==> src/rtl/ddr_pkg.sv <==
// ddr_pkg
// Shared types and default constants for the DDR game datapath.
//   judge_state_t : state of the hit-judgement FSM
//   DEFAULT_*     : default sizing used by hit_judge and its users
package ddr_pkg;

    // Judgement FSM states.
    //   JUDGE_IDLE   : paused / menu, nothing is judged
    //   JUDGE_OPEN   : current window has not been judged yet
    //   JUDGE_JUDGED : current window already produced its one judgement
    //   JUDGE_OVER   : lives exhausted, terminal until reset
    typedef enum logic [1:0] {
        JUDGE_IDLE   = 2'd0,
        JUDGE_OPEN   = 2'd1,
        JUDGE_JUDGED = 2'd2,
        JUDGE_OVER   = 2'd3
    } judge_state_t;

    localparam int DEFAULT_NUM_LANES   = 4;
    localparam int DEFAULT_MAX_LIVES   = 5;
    localparam int DEFAULT_SCORE_BITS  = 14;
    localparam int DEFAULT_COMBO_BITS  = 14;
    localparam int DEFAULT_COMBO_STEP  = 10;
    localparam int DEFAULT_MULT_MAX    = 8;
    localparam int DEFAULT_BASE_POINTS = 1;

endpackage : ddr_pkg

==> src/rtl/hit_judge_rise_detect.sv <==
// rise_detect
// Registered rising-edge detector for the lane buttons.
//   clk   : system clock
//   reset : synchronous, active-high; clears the history register
//   btn   : debounced button levels, one bit per lane
//   rise  : btn & ~btn_q, high for the first cycle a button is seen high
//
// The history register updates every cycle regardless of game state, so a
// button that is held across a pause never shows up as a late edge.
module rise_detect #(
    parameter int WIDTH = 4
) (
    input  logic             clk,
    input  logic             reset,
    input  logic [WIDTH-1:0] btn,
    output logic [WIDTH-1:0] rise
);

    logic [WIDTH-1:0] btn_q;

    always_ff @(posedge clk) begin
        if (reset) begin
            btn_q <= '0;
        end else begin
            btn_q <= btn;
        end
    end

    assign rise = btn & ~btn_q;

endmodule : rise_detect

==> src/rtl/hit_judge.sv <==
// hit_judge
// Judges button presses against the arrow at the hit line once per metronome
// window and keeps score, combo, multiplier and lives.
//
// Handshake / timing: there is no valid/ready pair here. beat_tick is a
// one-cycle strobe that closes the current window and latches the next
// target; a button rise is consumed in the cycle it is first sampled. All
// outputs are registered: a judgement made on edge k is visible right after
// edge k and its pulse lasts exactly one cycle.
//
// Ports
//   clk, reset     : system clock, synchronous active-high reset
//   run_en         : high while the game is PLAYING
//   beat_tick      : one-cycle window boundary strobe
//   target         : one-hot arrow at the hit line (0 = no arrow)
//   btn            : debounced button levels
//   score          : accumulated score (saturating)
//   combo          : consecutive correct hits (saturating)
//   multiplier     : current score multiplier (1..MULT_MAX)
//   lives          : remaining lives
//   correct_hit    : one-cycle pulse per correct judgement
//   incorrect_hit  : one-cycle pulse per wrong press or miss
//   game_over      : sticky, set when lives reach 0
//   state          : judgement FSM state, exposed for debug/checkers
module hit_judge
    import ddr_pkg::*;
#(
    parameter int NUM_LANES   = DEFAULT_NUM_LANES,
    parameter int MAX_LIVES   = DEFAULT_MAX_LIVES,
    parameter int SCORE_BITS  = DEFAULT_SCORE_BITS,
    parameter int COMBO_BITS  = DEFAULT_COMBO_BITS,
    parameter int COMBO_STEP  = DEFAULT_COMBO_STEP,
    parameter int MULT_MAX    = DEFAULT_MULT_MAX,
    parameter int BASE_POINTS = DEFAULT_BASE_POINTS,
    localparam int LIFE_BITS  = $clog2(MAX_LIVES + 1)
) (
    input  logic                  clk,
    input  logic                  reset,
    input  logic                  run_en,
    input  logic                  beat_tick,
    input  logic [NUM_LANES-1:0]  target,
    input  logic [NUM_LANES-1:0]  btn,
    output logic [SCORE_BITS-1:0] score,
    output logic [COMBO_BITS-1:0] combo,
    output logic [3:0]            multiplier,
    output logic [LIFE_BITS-1:0]  lives,
    output logic                  correct_hit,
    output logic                  incorrect_hit,
    output logic                  game_over,
    output judge_state_t          state
);

    localparam int STEP_BITS = $clog2(COMBO_STEP + 1);
    localparam int SUM_BITS  = SCORE_BITS + 1;

    localparam logic [STEP_BITS-1:0] STEP_LAST  = STEP_BITS'(COMBO_STEP - 1);
    localparam logic [3:0]           MULT_CAP   = 4'(MULT_MAX);
    localparam logic [LIFE_BITS-1:0] LIVES_INIT = LIFE_BITS'(MAX_LIVES);
    localparam logic [SUM_BITS-1:0]  BASE_WIDE  = SUM_BITS'(BASE_POINTS);

    // ------------------------------------------------------------------
    // Edge detection
    // ------------------------------------------------------------------
    logic [NUM_LANES-1:0] rise;

    rise_detect #(
        .WIDTH (NUM_LANES)
    ) u_rise_detect (
        .clk   (clk),
        .reset (reset),
        .btn   (btn),
        .rise  (rise)
    );

    // ------------------------------------------------------------------
    // Registered state
    // ------------------------------------------------------------------
    logic [NUM_LANES-1:0] tgt_q;          // arrow of the window being judged
    logic [STEP_BITS-1:0] step_cnt;       // hits since the last multiplier step
    logic                 resume_judged;  // window state to return to after a pause

    // ------------------------------------------------------------------
    // Judgement decode
    // ------------------------------------------------------------------
    logic active;       // playing and in a window state
    logic window_open;  // the current window can still be judged
    logic press;        // a press is being judged this cycle
    logic hit;
    logic miss;
    logic wrong;

    assign active      = run_en && (state == JUDGE_OPEN || state == JUDGE_JUDGED);
    assign window_open = active && (state == JUDGE_OPEN);
    assign press       = window_open && (|rise);
    // A chord counts only when it matches the arrow exactly; an empty arrow
    // never matches, so any press on it is wrong.
    assign hit         = press && (rise == tgt_q) && (|tgt_q);
    assign wrong       = press && !hit;
    // A press landing on the beat edge belongs to the closing window and
    // therefore suppresses the miss.
    assign miss        = window_open && beat_tick && (|tgt_q) && !(|rise);

    // ------------------------------------------------------------------
    // Next-value arithmetic for a correct hit
    // ------------------------------------------------------------------
    logic [SUM_BITS-1:0]   points;
    logic [SUM_BITS-1:0]   score_sum;
    logic [SCORE_BITS-1:0] score_hit;
    logic [COMBO_BITS-1:0] combo_hit;
    logic [3:0]            mult_hit;
    logic [STEP_BITS-1:0]  step_hit;
    logic [LIFE_BITS-1:0]  lives_dec;

    // Constant times a 4-bit multiplier, computed one bit wider than the
    // score so the carry out can drive the saturation.
    assign points    = BASE_WIDE * {{(SUM_BITS - 4){1'b0}}, multiplier};
    assign score_sum = {1'b0, score} + points;
    assign score_hit = score_sum[SCORE_BITS] ? {SCORE_BITS{1'b1}}
                                             : score_sum[SCORE_BITS-1:0];

    assign combo_hit = (&combo) ? combo : combo + COMBO_BITS'(1);

    always_comb begin
        step_hit = step_cnt + STEP_BITS'(1);
        mult_hit = multiplier;
        if (step_cnt == STEP_LAST) begin
            step_hit = '0;
            if (multiplier < MULT_CAP) begin
                mult_hit = multiplier + 4'd1;
            end
        end
    end

    assign lives_dec = lives - LIFE_BITS'(1);

    // ------------------------------------------------------------------
    // Judgement FSM and scoring registers
    // ------------------------------------------------------------------
    always_ff @(posedge clk) begin
        if (reset) begin
            state         <= JUDGE_IDLE;
            resume_judged <= 1'b0;
            tgt_q         <= '0;
            score         <= '0;
            combo         <= '0;
            step_cnt      <= '0;
            multiplier    <= 4'd1;
            lives         <= LIVES_INIT;
            correct_hit   <= 1'b0;
            incorrect_hit <= 1'b0;
            game_over     <= 1'b0;
        end else begin
            correct_hit   <= 1'b0;
            incorrect_hit <= 1'b0;

            case (state)
                JUDGE_IDLE: begin
                    // The resume cycle itself ignores beat_tick and rises.
                    if (run_en) begin
                        state <= resume_judged ? JUDGE_JUDGED : JUDGE_OPEN;
                    end
                end

                JUDGE_OPEN, JUDGE_JUDGED: begin
                    if (!run_en) begin
                        state         <= JUDGE_IDLE;
                        resume_judged <= (state == JUDGE_JUDGED);
                    end else begin
                        if (beat_tick) begin
                            tgt_q <= target;
                            state <= JUDGE_OPEN;
                        end else if (press) begin
                            state <= JUDGE_JUDGED;
                        end

                        if (hit) begin
                            correct_hit <= 1'b1;
                            score       <= score_hit;
                            combo       <= combo_hit;
                            step_cnt    <= step_hit;
                            multiplier  <= mult_hit;
                        end else if (wrong || miss) begin
                            incorrect_hit <= 1'b1;
                            combo         <= '0;
                            step_cnt      <= '0;
                            multiplier    <= 4'd1;
                            lives         <= lives_dec;
                            // Losing the last life overrides the window
                            // bookkeeping above.
                            if (lives_dec == '0) begin
                                game_over <= 1'b1;
                                state     <= JUDGE_OVER;
                            end
                        end
                    end
                end

                JUDGE_OVER: begin
                    // Frozen until reset.
                end

                default: begin
                    state <= JUDGE_IDLE;
                end
            endcase
        end
    end

    // ------------------------------------------------------------------
    // Invariants
    // ------------------------------------------------------------------
    property p_one_pulse;
        @(posedge clk) disable iff (reset) !(correct_hit && incorrect_hit);
    endproperty
    assert property (p_one_pulse);

    property p_over_sticky;
        @(posedge clk) disable iff (reset) game_over |-> (state == JUDGE_OVER);
    endproperty
    assert property (p_over_sticky);

endmodule : hit_judge

==> config.mk <==
export PLATFORM = asap7
export DESIGN_NAME = hit_judge
export DESIGN_NICKNAME = d
export VERILOG_FILES = /design/src/rtl/ddr_pkg.sv /design/src/rtl/hit_judge_rise_detect.sv /design/src/rtl/hit_judge.sv
export SDC_FILE = /design/constraint.sdc
export NUM_CORES = 1
export LEC_CHECK = 0
export ABC_CLOCK_PERIOD_IN_PS = 240
export BUFFER_PORTS_ARGS = -buffer_cell BUFx2_ASAP7_75t_R
export CELL_PAD_IN_SITES_DETAIL_PLACEMENT = 1
export CELL_PAD_IN_SITES_GLOBAL_PLACEMENT = 1
export CORE_MARGIN = 1
export CORE_UTILIZATION = 41
export CORNER = BC
export CTS_BUF_LIST = BUFx4_ASAP7_75t_R BUFx8_ASAP7_75t_R
export DETAILED_ROUTE_END_ITERATION = 6
export GPL_TIMING_DRIVEN = 0
export PLACE_DENSITY_LB_ADDON = 0.1
export SKIP_CTS_REPAIR_TIMING = 1
export SYNTH_ARGS = -nofsm -noshare
export SYNTH_HDL_FRONTEND = slang
export SYNTH_SLANG_ARGS = --single-unit
==> constraint.sdc <==
# times in ps, capacitances in fF
create_clock -name clk -period 240 [get_ports clk]
set_input_delay 12 -clock clk [delete_from_list [all_inputs] [get_ports clk]]
set_output_delay 12 -clock clk [all_outputs]
set_load 2 [all_outputs]
==> run_results.csv, run 1 <==
group,metric,value,unit
status,status,"finished, violations left",
status,violations,"setup timing",
detailed_routing,viasPerCell,6.40,
floorplan,ios,52,
place,place_hpwl,676,um
detailed_routing,drt-pass1-iter-count,3,
logic_synthesis,ys_seq_area_frac,0.365,
floorplan,initial_core_util,0.420,
detailed_routing,dr.first_iter.drc_count,82,
timing,finalSetupTns,-103,ps
detailed_routing,routed_wl,915,um
clocking,htree_levels,2,
final_layout,area_growth,22.1,%
final_layout,multi_input_area,23.8,sq um
grt,grt_pass1_wl,1430,um
clocking,cts_root_buffer,"BUFx4",
final_layout,drive_above_1_share,0.396,
setup_path,arrival,288,ps
timing,rsz0062_at_grt,"true",
logic_synthesis,syn_area,42.3,sq um
timing,hold_viol,0,
detailed_routing,drc_errors,0,
pwr,total_power,0.627,mW
clocking,cts_tree,"done",
setup_path,start_kind,"flop",
final_layout,fillers,744,
setup_path,crit_path_top_delay_cell,"DFFHQNx1",
grt,grt_overflow,0,
floorplan,coreArea,101,sq um
timing,relSlewSlack,0.809,
logic_synthesis,yosys_register_bits,53,
detailed_routing,vias,3237,
hold_path,min-delay-start,"beat_tick",
setup_path,critPathTopFamily,"simple AND/OR/NAND/NOR gates",
timing,skew,3.53,ps
grt,grt_max_degree,15,
timing,tightestPinTransition,61.0,ps
floorplan,die_width,12.2,um
clocking,clock_path_buffers,2,
clocking,clk_pin_slew,22,ps
final_layout,diodes,0,
setup_path,criticalPathCategory,"flop to flop",
pwr,ir_drop,0.00377,V
clocking,cts_made_buffers,5,
grt,grt.total_usage,0.0741,
timing,finalSetupViolCount,10,
setup_path,rr_startpoint,"multiplier[0]",
setup_path,cpMostUsedCell,"BUFx6f",
logic_synthesis,yosysWarnings,1,
logic_synthesis,postSynthAreaPerCell,0.124,sq um
place,gp_congestion,0.541,
setup_path,required,274,ps
detailed_routing,wl_per_cell,1.81,um
logic_synthesis,synthDistinctLibCells,35,
timing,slew_viol_final,0,
pwr,cellPowerDensity,12100,nW/um^2
timing,timing.fmax,3950,MHz
place,io_buffers,51,
floorplan,dieHeight,12.2,um
timing,fin_crit,253,ps
clocking,clk_latency,44,ps
final_layout,regArea,15.5,sq um
hold_path,hold_class,"primary input to flop",
clocking,cts_num_sinks,53,
setup_path,max_stage_delay,40,ps
pwr,p_leak,34.1,nW
logic_synthesis,synth_nets,355,
setup_path,endpoint_kind,"flop",
flow_run,cap_viol_max_count,0,
timing,setup_slack,-13.2,ps
setup_path,crit_start,"multiplier[0]",
floorplan,die_area,148,sq um
logic_synthesis,synth_cells,342,
setup_path,crit_fanout,5,
grt,grt_pass1_vias,3090,
setup_path,crit_buf_inv,4,
timing,period_share,1.05,
final_layout,finalNetCount,444,
setup_path,path_cells,"BUFx6f > OR2x2 > FAx1 > INVx1 > MAJx2 > MAJx2 > OR5x1 > BUFx6f > OR3x1 > BUFx6f > OAI21x1",
floorplan,rows,37,
detailed_routing,ant_nets,0,
## sequential cells by signal, summed over array words and instances, names as in the netlist
name and count:
u_rise_detect.btn_q 4, resume_judged 1, state 2, game_over 1
lives 3, score 14, multiplier 4, combo 14
tgt_q 4, correct_hit 1, incorrect_hit 1, step_cnt 4
## metal layers
layer / vias up / wire (um) / share of wire / track usage
M1: 1339 / - / - / -
M2: 1760 / 402 / 0.44 / 0.175
M3: 109 / 443 / 0.48 / 0.143
M4: 29 / 44 / 0.048 / 0.0239
M5: 0 / 24 / 0.026 / 0.0203
M6: 0 / 0 / 0 / 0
M7: - / 0 / 0 / 0
## through the flow
step	hold WS, ps	setup WS [ps]	area, sq um	util	std cells
after floorplan	15.0	-13.7	42.4	-	342
after global placement	33.1	-22.0	48.2	0.478	467
after detailed placement	33.3	-23.1	48.2	0.478	467
after CTS	-16.5	-26.2	49.0	0.486	475
after global routing	2.25	-19.2	51.7	0.513	506
final	3.26	-13.2	51.7	0.513	506
## layout make-up
type                       count  area share
multi-input combinational    227       0.460
sequential                    53       0.300
timing repair buffer          82       0.120
inverter                      52      0.0445
tap                           74      0.0417
buffer                        10      0.0183
clock buffer                   8      0.0158
## cell usage after synthesis, drive strengths merged
master   n  share of area
OR2     18          0.037
OA22     1         0.0034
FA       1         0.0048
OA21     7          0.017
AND4     4         0.0096
XNOR2   10          0.038
MAJ      2         0.0062
NOR2    16          0.033
OR5      2         0.0055
OR3     24          0.050
AO22     1         0.0031
AO21    20          0.041
AOI211   5          0.021
XOR2     1         0.0038
AO221    1         0.0034
INV     52          0.054
AOI22    2         0.0069
NAND3    1         0.0038
AOI221   1         0.0048
OAI22    1         0.0034
OR4     17          0.041
BUF     10          0.021
AND2    17          0.035
OA211    7          0.019
AOI21   20          0.055
NAND2   18          0.037
DFFHQN  53           0.37
AND3    11          0.023
OAI21   14          0.039
AO32     4          0.011
NOR3     1         0.0038
## logic make-up after synthesis
family | Yosys count | share of synthesized area
AO/OA/AOI/OAI | 84 | 0.228
adder cells (fa/ha/maj) | 3 | 0.0110
flip-flops | 53 | 0.365
AND/OR/NAND/NOR | 129 | 0.279
XOR/XNOR | 11 | 0.0417
buffers and inverters | 62 | 0.0751
## power breakdown
| part | switching, mW | internal (mW) | total (mW) |
|---|---|---|---|
| sequential | 0.00932 | 0.340 | 0.349 |
| combinational | 0.0481 | 0.0440 | 0.0922 |
| clock | 0.106 | 0.0799 | 0.186 |
## path summary, 6_finish.rpt
| check | to | cells past startpoint | slack (ps) |
|---|---|---|---|
| worst max register to register | score[0] | 11 | -13 |
| worst min register to register | game_over | 1 | 37 |
| worst max-delay path | score[0] | 11 | -13 |
| worst min-delay path | state[1] | 4 | 3 |
## layout by cell type (no fill, tap or decap), types with 2 or more instances in the layout
cell and n:
BUFx2 77, AOI211x1 5, MAJx2 2, OR4x1 15, AO32x1 4, OA211x2 7
AOI21x1 20, OR5x1 2, AO21x1 20, AOI22x1 2, BUFx4 8, DFFHQNx2 3
AND2x2 17, NOR2x1 15, OR3x1 23, INVx1 51, NAND2x1 18, BUFx3 11
AND3x1 11, OR2x2 18, OR4x2 2, DFFHQNx1 50, BUFx6f 4, OA21x2 7
XNOR2x2 10, AND4x1 4, OAI21x1 14
## worst min-delay path, cell delays in order
cell and delay (ps):
BUFx2 10, BUFx2 13, AO22x1 17, AOI21x1 7
No activity file was read; power rests on OpenSTA's default activity.
==> inputs of run 2 (changes only) <==
--- a/config.mk
+++ b/config.mk
@@ -10,7 +10,7 @@
 export CELL_PAD_IN_SITES_DETAIL_PLACEMENT = 1
 export CELL_PAD_IN_SITES_GLOBAL_PLACEMENT = 1
 export CORE_MARGIN = 1
-export CORE_UTILIZATION = 41
+export CORE_UTILIZATION = 35
 export CORNER = BC
 export CTS_BUF_LIST = BUFx4_ASAP7_75t_R BUFx8_ASAP7_75t_R
 export DETAILED_ROUTE_END_ITERATION = 6
==> run_results.csv, run 2 (synthesis gave the netlist of run 1 again) <==
group,metric,value,unit
status,status,"finished, violations left",
status,violations,"setup timing",
floorplan,coreArea,118,sq um
pwr,p_switching,0.172,mW
timing,finalSetupTns,-81.5,ps
setup_path,max_stage_delay,40,ps
detailed_routing,highest_layer,"M5",
final_layout,fillers,807,
timing,period_share,1.05,
setup_path,cpMostUsedCell,"BUFx6f",
setup_path,r2r_setup_slack,-11,ps
pwr,p_seq_frac,0.570,
setup_path,crit_buf_inv,4,
final_layout,multi_input_area,23.8,sq um
setup_path,crit_start,"multiplier[0]",
final_layout,diodes,0,
place,placed_cell_area,48.4,sq um
final_layout,area_growth,22.2,%
final_layout,final_common_cell,"BUFx2",
timing,tightestPinTransition,51.3,ps
grt,grt.total_usage,0.0690,
detailed_routing,dr.first_iter.drc_count,85,
grt,grt_pass1_vias,3118,
clocking,clk_latency,46,ps
detailed_routing,drc_errors,0,
final_layout,final_cell_mix,"BUFx2, INVx1, DFFHQNx1, OR3x1",
flow_run,cap_viol_max_count,0,
clocking,htree_levels,2,
timing,setup_slack,-11.1,ps
pwr,total_power,0.612,mW
clocking,clk_pin_slew,22,ps
setup_path,endpoint_kind,"flop",
setup_path,crit_path_top_delay_cell,"DFFHQNx1",
setup_path,r2r_cells,11,
pwr,netSwitchingFraction,0.281,
detailed_routing,wl_per_cell,1.84,um
detailed_routing,viasPerCell,6.31,
detailed_routing,routed_wl,939,um
timing,hold_viol,0,
setup_path,start_kind,"flop",
setup_path,criticalPathCategory,"flop to flop",
floorplan,ios,52,
floorplan,initial_core_util,0.358,
setup_path,required,275,ps
final_layout,reg_top3,"combo: 14 flops, score: 14 flops",
clocking,cts_num_sinks,53,
hold_path,hold_class,"primary input to flop",
setup_path,r2r_end,"score[5]",
setup_path,path_cells,"BUFx6f > OR2x2 > FAx1 > INVx1 > MAJx2 > MAJx2 > OR5x1 > BUFx6f > OR3x1 > BUFx6f > OAI21x1",
floorplan,die_area,169,sq um
final_layout,regArea,15.5,sq um
final_layout,finalNetCount,444,
final_layout,final_cell_area,51.8,sq um
clocking,cts_root_buffer,"BUFx4",
timing,holdWs,4.71,ps
hold_path,holdPathStages,5,
grt,grt_overflow,0,
clocking,cts_tree,"done",
detailed_routing,wl_m4,57,um
setup_path,critPathTopFamily,"simple AND/OR/NAND/NOR gates",
pwr,ir_drop,0.00431,V
detailed_routing,vias,3222,
clocking,clock_path_buffers,2,
timing,timing.fmax,3980,MHz
final_layout,drive_above_1_share,0.394,
grt,grt_max_degree,16,
setup_path,arrival,286,ps
timing,skew,2.77,ps
floorplan,die_width,13.0,um
pwr,cellPowerDensity,11800,nW/um^2
detailed_routing,drt-pass1-iter-count,5,
clocking,cts_made_buffers,5,
timing,fin_crit,251,ps
hold_path,worstHoldEndpoint,"correct_hit",
floorplan,rows,40,
place,gp_congestion,0.530,
floorplan,dieHeight,13.0,um
timing,relSlewSlack,0.840,
place,io_buffers,51,
pwr,p_leak,34.0,nW
detailed_routing,m2_length,415,um
pwr,clock_power_share,0.275,
timing,slew_viol_final,0,
setup_path,crit_fanout,5,
detailed_routing,dr_wl_m3,441,um
pwr,pwr-share-comb,0.155,
place,place_hpwl,698,um
grt,grt_pass1_wl,1490,um
timing,rsz0062_at_grt,"true",
timing,finalSetupViolCount,9,
detailed_routing,ant_nets,0,
setup_path,rr_startpoint,"multiplier[0]",
pwr,cellInternalPower,0.440,mW
hold_path,min-delay-start,"run_en",
run 2: cell type report:
class                   count  area share
plain buffers              10      0.0183
well taps                  80      0.0451
multi-input cells         227       0.459
flip-flops and latches     53       0.300
clock inverters             2     0.00254
clock buffers               5     0.00986
inverters                  52      0.0445
repair buffers             82       0.121
run 2: worst max-delay path by stage:
stage | to | slack, ps | cells after the start
finish | score[5] | -11 | 11
global route | score[11] | -20 | 11
CTS | score[5] | -28 | 11
detailed placement | score[0] | -25 | 11
global placement | score[0] | -23 | 11
floorplan | score[0] | -14 | 11
run 2: power by group through the flow:
stage	registers, mW	logic (mW)	clock network [mW]
final	0.349	0.0947	0.168
after detailed placement	0.363	0.0824	0
after global routing	0.350	0.0999	0.179
after CTS	0.349	0.0826	0.172
after floorplan	0.362	0.0646	0
after global placement	0.363	0.0820	0
run 2: per-stage QoR:
stage	setup slack, ps	utilization	cells
finish	-11.1	0.437	511
global route	-19.9	0.437	511
CTS	-27.7	0.414	480
detailed placement	-24.6	0.409	473
global placement	-22.7	0.409	473
floorplan	-13.7	-	342
run 2: routing by layer:
layer | global-route usage | vias to the layer above
M3 | 0.128 | 109
M7 | 0 | -
M2 | 0.164 | 1744
M5 | 0.0190 | 0
M4 | 0.0280 | 31
M1 | - | 1338
M6 | 0 | 0
run 2: tightest hold or removal path, stage by stage:
cell and delay (ps):
BUFx2 10, BUFx2 16, OAI21x1 8, OR3x1 12
INVx1 5
==> inputs of run 3 (changes only) <==
--- a/config.mk
+++ b/config.mk
@@ -5,7 +5,8 @@
 export SDC_FILE = /design/constraint.sdc
 export NUM_CORES = 1
 export LEC_CHECK = 0
-export ABC_CLOCK_PERIOD_IN_PS = 240
+export ABC_AREA = 1
+export ABC_CLOCK_PERIOD_IN_PS = 295
 export BUFFER_PORTS_ARGS = -buffer_cell BUFx2_ASAP7_75t_R
 export CELL_PAD_IN_SITES_DETAIL_PLACEMENT = 1
 export CELL_PAD_IN_SITES_GLOBAL_PLACEMENT = 1
==> constraint.sdc (replaced) <==
# times in ps, capacitances in fF
create_clock -name clk -period 295 [get_ports clk]
set_input_delay 14.75 -clock clk [delete_from_list [all_inputs] [get_ports clk]]
set_output_delay 14.75 -clock clk [all_outputs]
set_load 2 [all_outputs]
==> run_results.csv, run 3 <==
group,metric,value,unit
status,status,"complete, no violations",
logic_synthesis,syn_area,47.6,sq um
final_layout,reg_top3,"combo: 14 flops, score: 14 flops",
logic_synthesis,async_flop_share,0,
floorplan,rows,42,
detailed_routing,ant_nets,0,
logic_synthesis,yosys_register_bits,53,
final_layout,final_cell_mix,"BUFx2, NAND2x1, INVx1, DFFHQNx1, AOI21x1",
setup_path,r2r_end,"combo[0]",
clocking,clk_latency,46,ps
detailed_routing,dr.first_iter.drc_count,21,
setup_path,max_stage_delay,56,ps
final_layout,final_common_cell,"BUFx2",
timing,relSlewSlack,0.766,
pwr,p_leak,35.6,nW
logic_synthesis,synthDistinctLibCells,34,
hold_path,holdPathStages,5,
floorplan,ios,52,
setup_path,crit_buf_inv,2,
final_layout,area_growth,17.2,%
setup_path,crit_fanout,10,
floorplan,die_width,13.7,um
setup_path,endpoint_kind,"flop",
setup_path,crit_path_top_delay_cell,"DFFHQNx1",
logic_synthesis,synth_ff_type,"DFFHQNx1",
logic_synthesis,postSynthAreaPerCell,0.122,sq um
logic_synthesis,yosysWarnings,1,
logic_synthesis,synth_cells,392,
clocking,clock_path_buffers,2,
clocking,clk_pin_slew,21,ps
grt,grt.total_usage,0.0677,
setup_path,cpMostUsedCell,"OAI21x1",
detailed_routing,viasPerCell,6.04,
timing,hold_viol,0,
setup_path,critPathTopFamily,"compound AO/OA/AOI/OAI gates",
floorplan,coreArea,132,sq um
place,io_buffers,50,
final_layout,fillers,909,
logic_synthesis,ys_seq_area_frac,0.324,
grt,grt_overflow,0,
flow_run,cap_viol_max_count,0,
place,place_hpwl,764,um
place,preCtsSetupSlack,39.9,ps
logic_synthesis,yosysMostFrequentCell,"NAND2x1",
timing,timing.fmax,3950,MHz
pwr,netSwitchingFraction,0.295,
timing,setup_slack,41.9,ps
clocking,cts_root_buffer,"BUFx4",
hold_path,hold_class,"primary input to flop",
clocking,cts_made_buffers,5,
setup_path,criticalPathCategory,"flop to flop",
hold_path,min-delay-start,"beat_tick",
pwr,clock_power_share,0.273,
final_layout,diodes,0,
floorplan,die_area,187,sq um
pwr,cellInternalPower,0.395,mW
pwr,p_switching,0.165,mW
place,gp_congestion,0.510,
detailed_routing,drt-pass1-iter-count,4,
pwr,ir_drop,0.00331,V
clocking,cts_num_sinks,53,
pwr,p_seq_frac,0.517,
pwr,total_power,0.561,mW
setup_path,arrival,287,ps
pwr,pwr-share-comb,0.210,
timing,fin_crit,253,ps
hold_path,worstHoldEndpoint,"state[1]",
grt,grt_pass1_vias,3311,
detailed_routing,routed_wl,981,um
logic_synthesis,synth_top_cell_area_share,0.324,
pwr,cellPowerDensity,10000,nW/um^2
timing,finalSetupTns,0,ps
logic_synthesis,yosys.area.top_type,"DFFHQNx1",
timing,skew,2.69,ps
detailed_routing,vias,3326,
grt,grt_max_degree,15,
final_layout,drive_above_1_share,0.323,
setup_path,required,329,ps
logic_synthesis,synthTopCellsByArea,"DFFHQNx1, NAND2x1, AOI21x1, NOR2x1, INVx1",
setup_path,path_cells,"INVx5 > NAND2x2 > NOR2x2 > OAI21x1 > OAI21x1 > OAI21x1 > BUFx6f > NAND2x1 > AOI21x1",
timing,period_share,0.858,
detailed_routing,drc_errors,0,
setup_path,rr_startpoint,"state[0]",
setup_path,r2r_cells,9,
clocking,htree_levels,2,
floorplan,dieHeight,13.7,um
timing,rsz0062_at_grt,"false",
final_layout,finalNetCount,480,
timing,tightestPinTransition,74.9,ps
clocking,cts_tree,"done",
floorplan,initial_core_util,0.362,
logic_synthesis,synth_nets,405,
setup_path,r2r_setup_slack,42,ps
timing,finalSetupViolCount,0,
grt,grt_pass1_wl,1570,um
timing,slew_viol_final,0,
logic_synthesis,synth_common_cells,"NAND2x1, INVx1, DFFHQNx1, AOI21x1, NOR2x1",
setup_path,start_kind,"flop",
detailed_routing,wl_per_cell,1.78,um
run 3: cell count changes in the layout (fill, tap and decap cells not counted), moves of 7 or more:
| cell | delta |
|---|---|
| OR3x1 | -22 |
| OA21x2 | +7 |
| OR2x2 | -15 |
| NAND2x1 | +42 |
| XOR2x2 | +13 |
| NAND3x1 | +7 |
| AOI21x1 | +18 |
| OR4x1 | -8 |
| NOR2x1 | +20 |
| XNOR2x2 | -7 |
| BUFx3 | -8 |
run 3: kinds of logic after synthesis:
logic type / count (synthesis) / share of synthesized area
xor gates and xnor gates: 18 / 0.0609
buffers and inverters: 71 / 0.0771
AOI/OAI and AO/OA: 87 / 0.201
and+or+nand+nor: 161 / 0.329
DFF: 53 / 0.324
adders and majority gates: 2 / 0.00704
run 3: worst max path at each step:
stage	depth (start not counted)	slack, ps	from	to
after CTS	9	42	state[0]	combo[0]
after floorplan	9	60	multiplier[0]	score[0]
after global routing	9	29	state[0]	combo[0]
final	9	42	state[0]	combo[0]
after global placement	9	41	state[0]	multiplier[1]
after detailed placement	9	40	multiplier[0]	score[2]
run 3: cell type report:
cell class / count / area (sq um) / area share
buffer: 10 / 0.860 / 0.0154
multi-input combinational: 268 / 28.5 / 0.511
clock buffer: 7 / 0.787 / 0.0141
timing repair buffer: 68 / 4.96 / 0.0888
tap: 84 / 2.45 / 0.0439
inverter: 61 / 2.81 / 0.0504
sequential: 53 / 15.5 / 0.277
run 3: through the flow:
stage	utilization	instances	hold WS, ps	instance area (sq um)
floorplan	-	392	16.9	47.6
global route	0.424	551	1.23	55.8
detailed placement	0.408	526	30.5	53.7
global placement	0.408	526	30.2	53.7
CTS	0.414	533	-20.7	54.5
finish	0.424	551	2.01	55.8
run 3: metal layers:
metal / up-vias / track usage / routed length (um)
M2: 1812 / 0.155 / 425
M1: 1395 / - / -
M6: 0 / 0 / 0
M4: 32 / 0.0248 / 52
M5: 0 / 0.0207 / 34
M7: - / 0 / 0
M3: 87 / 0.130 / 470
run 3: power by group through the flow:
| stage | clock, mW | sequential, mW | combinational (mW) |
|---|---|---|---|
| finish | 0.153 | 0.290 | 0.118 |
| floorplan | 0 | 0.300 | 0.0955 |
| CTS | 0.157 | 0.290 | 0.114 |
| global placement | 0 | 0.301 | 0.114 |
| global route | 0.165 | 0.290 | 0.124 |
| detailed placement | 0 | 0.301 | 0.114 |
run 3: tightest hold or removal path: cells and delay by family:
| kind | cells | cell delay (ps) |
|---|---|---|
| simple gates | 1 | 6 |
| buf+inv | 1 | 12 |
| compound gates | 3 | 27 |
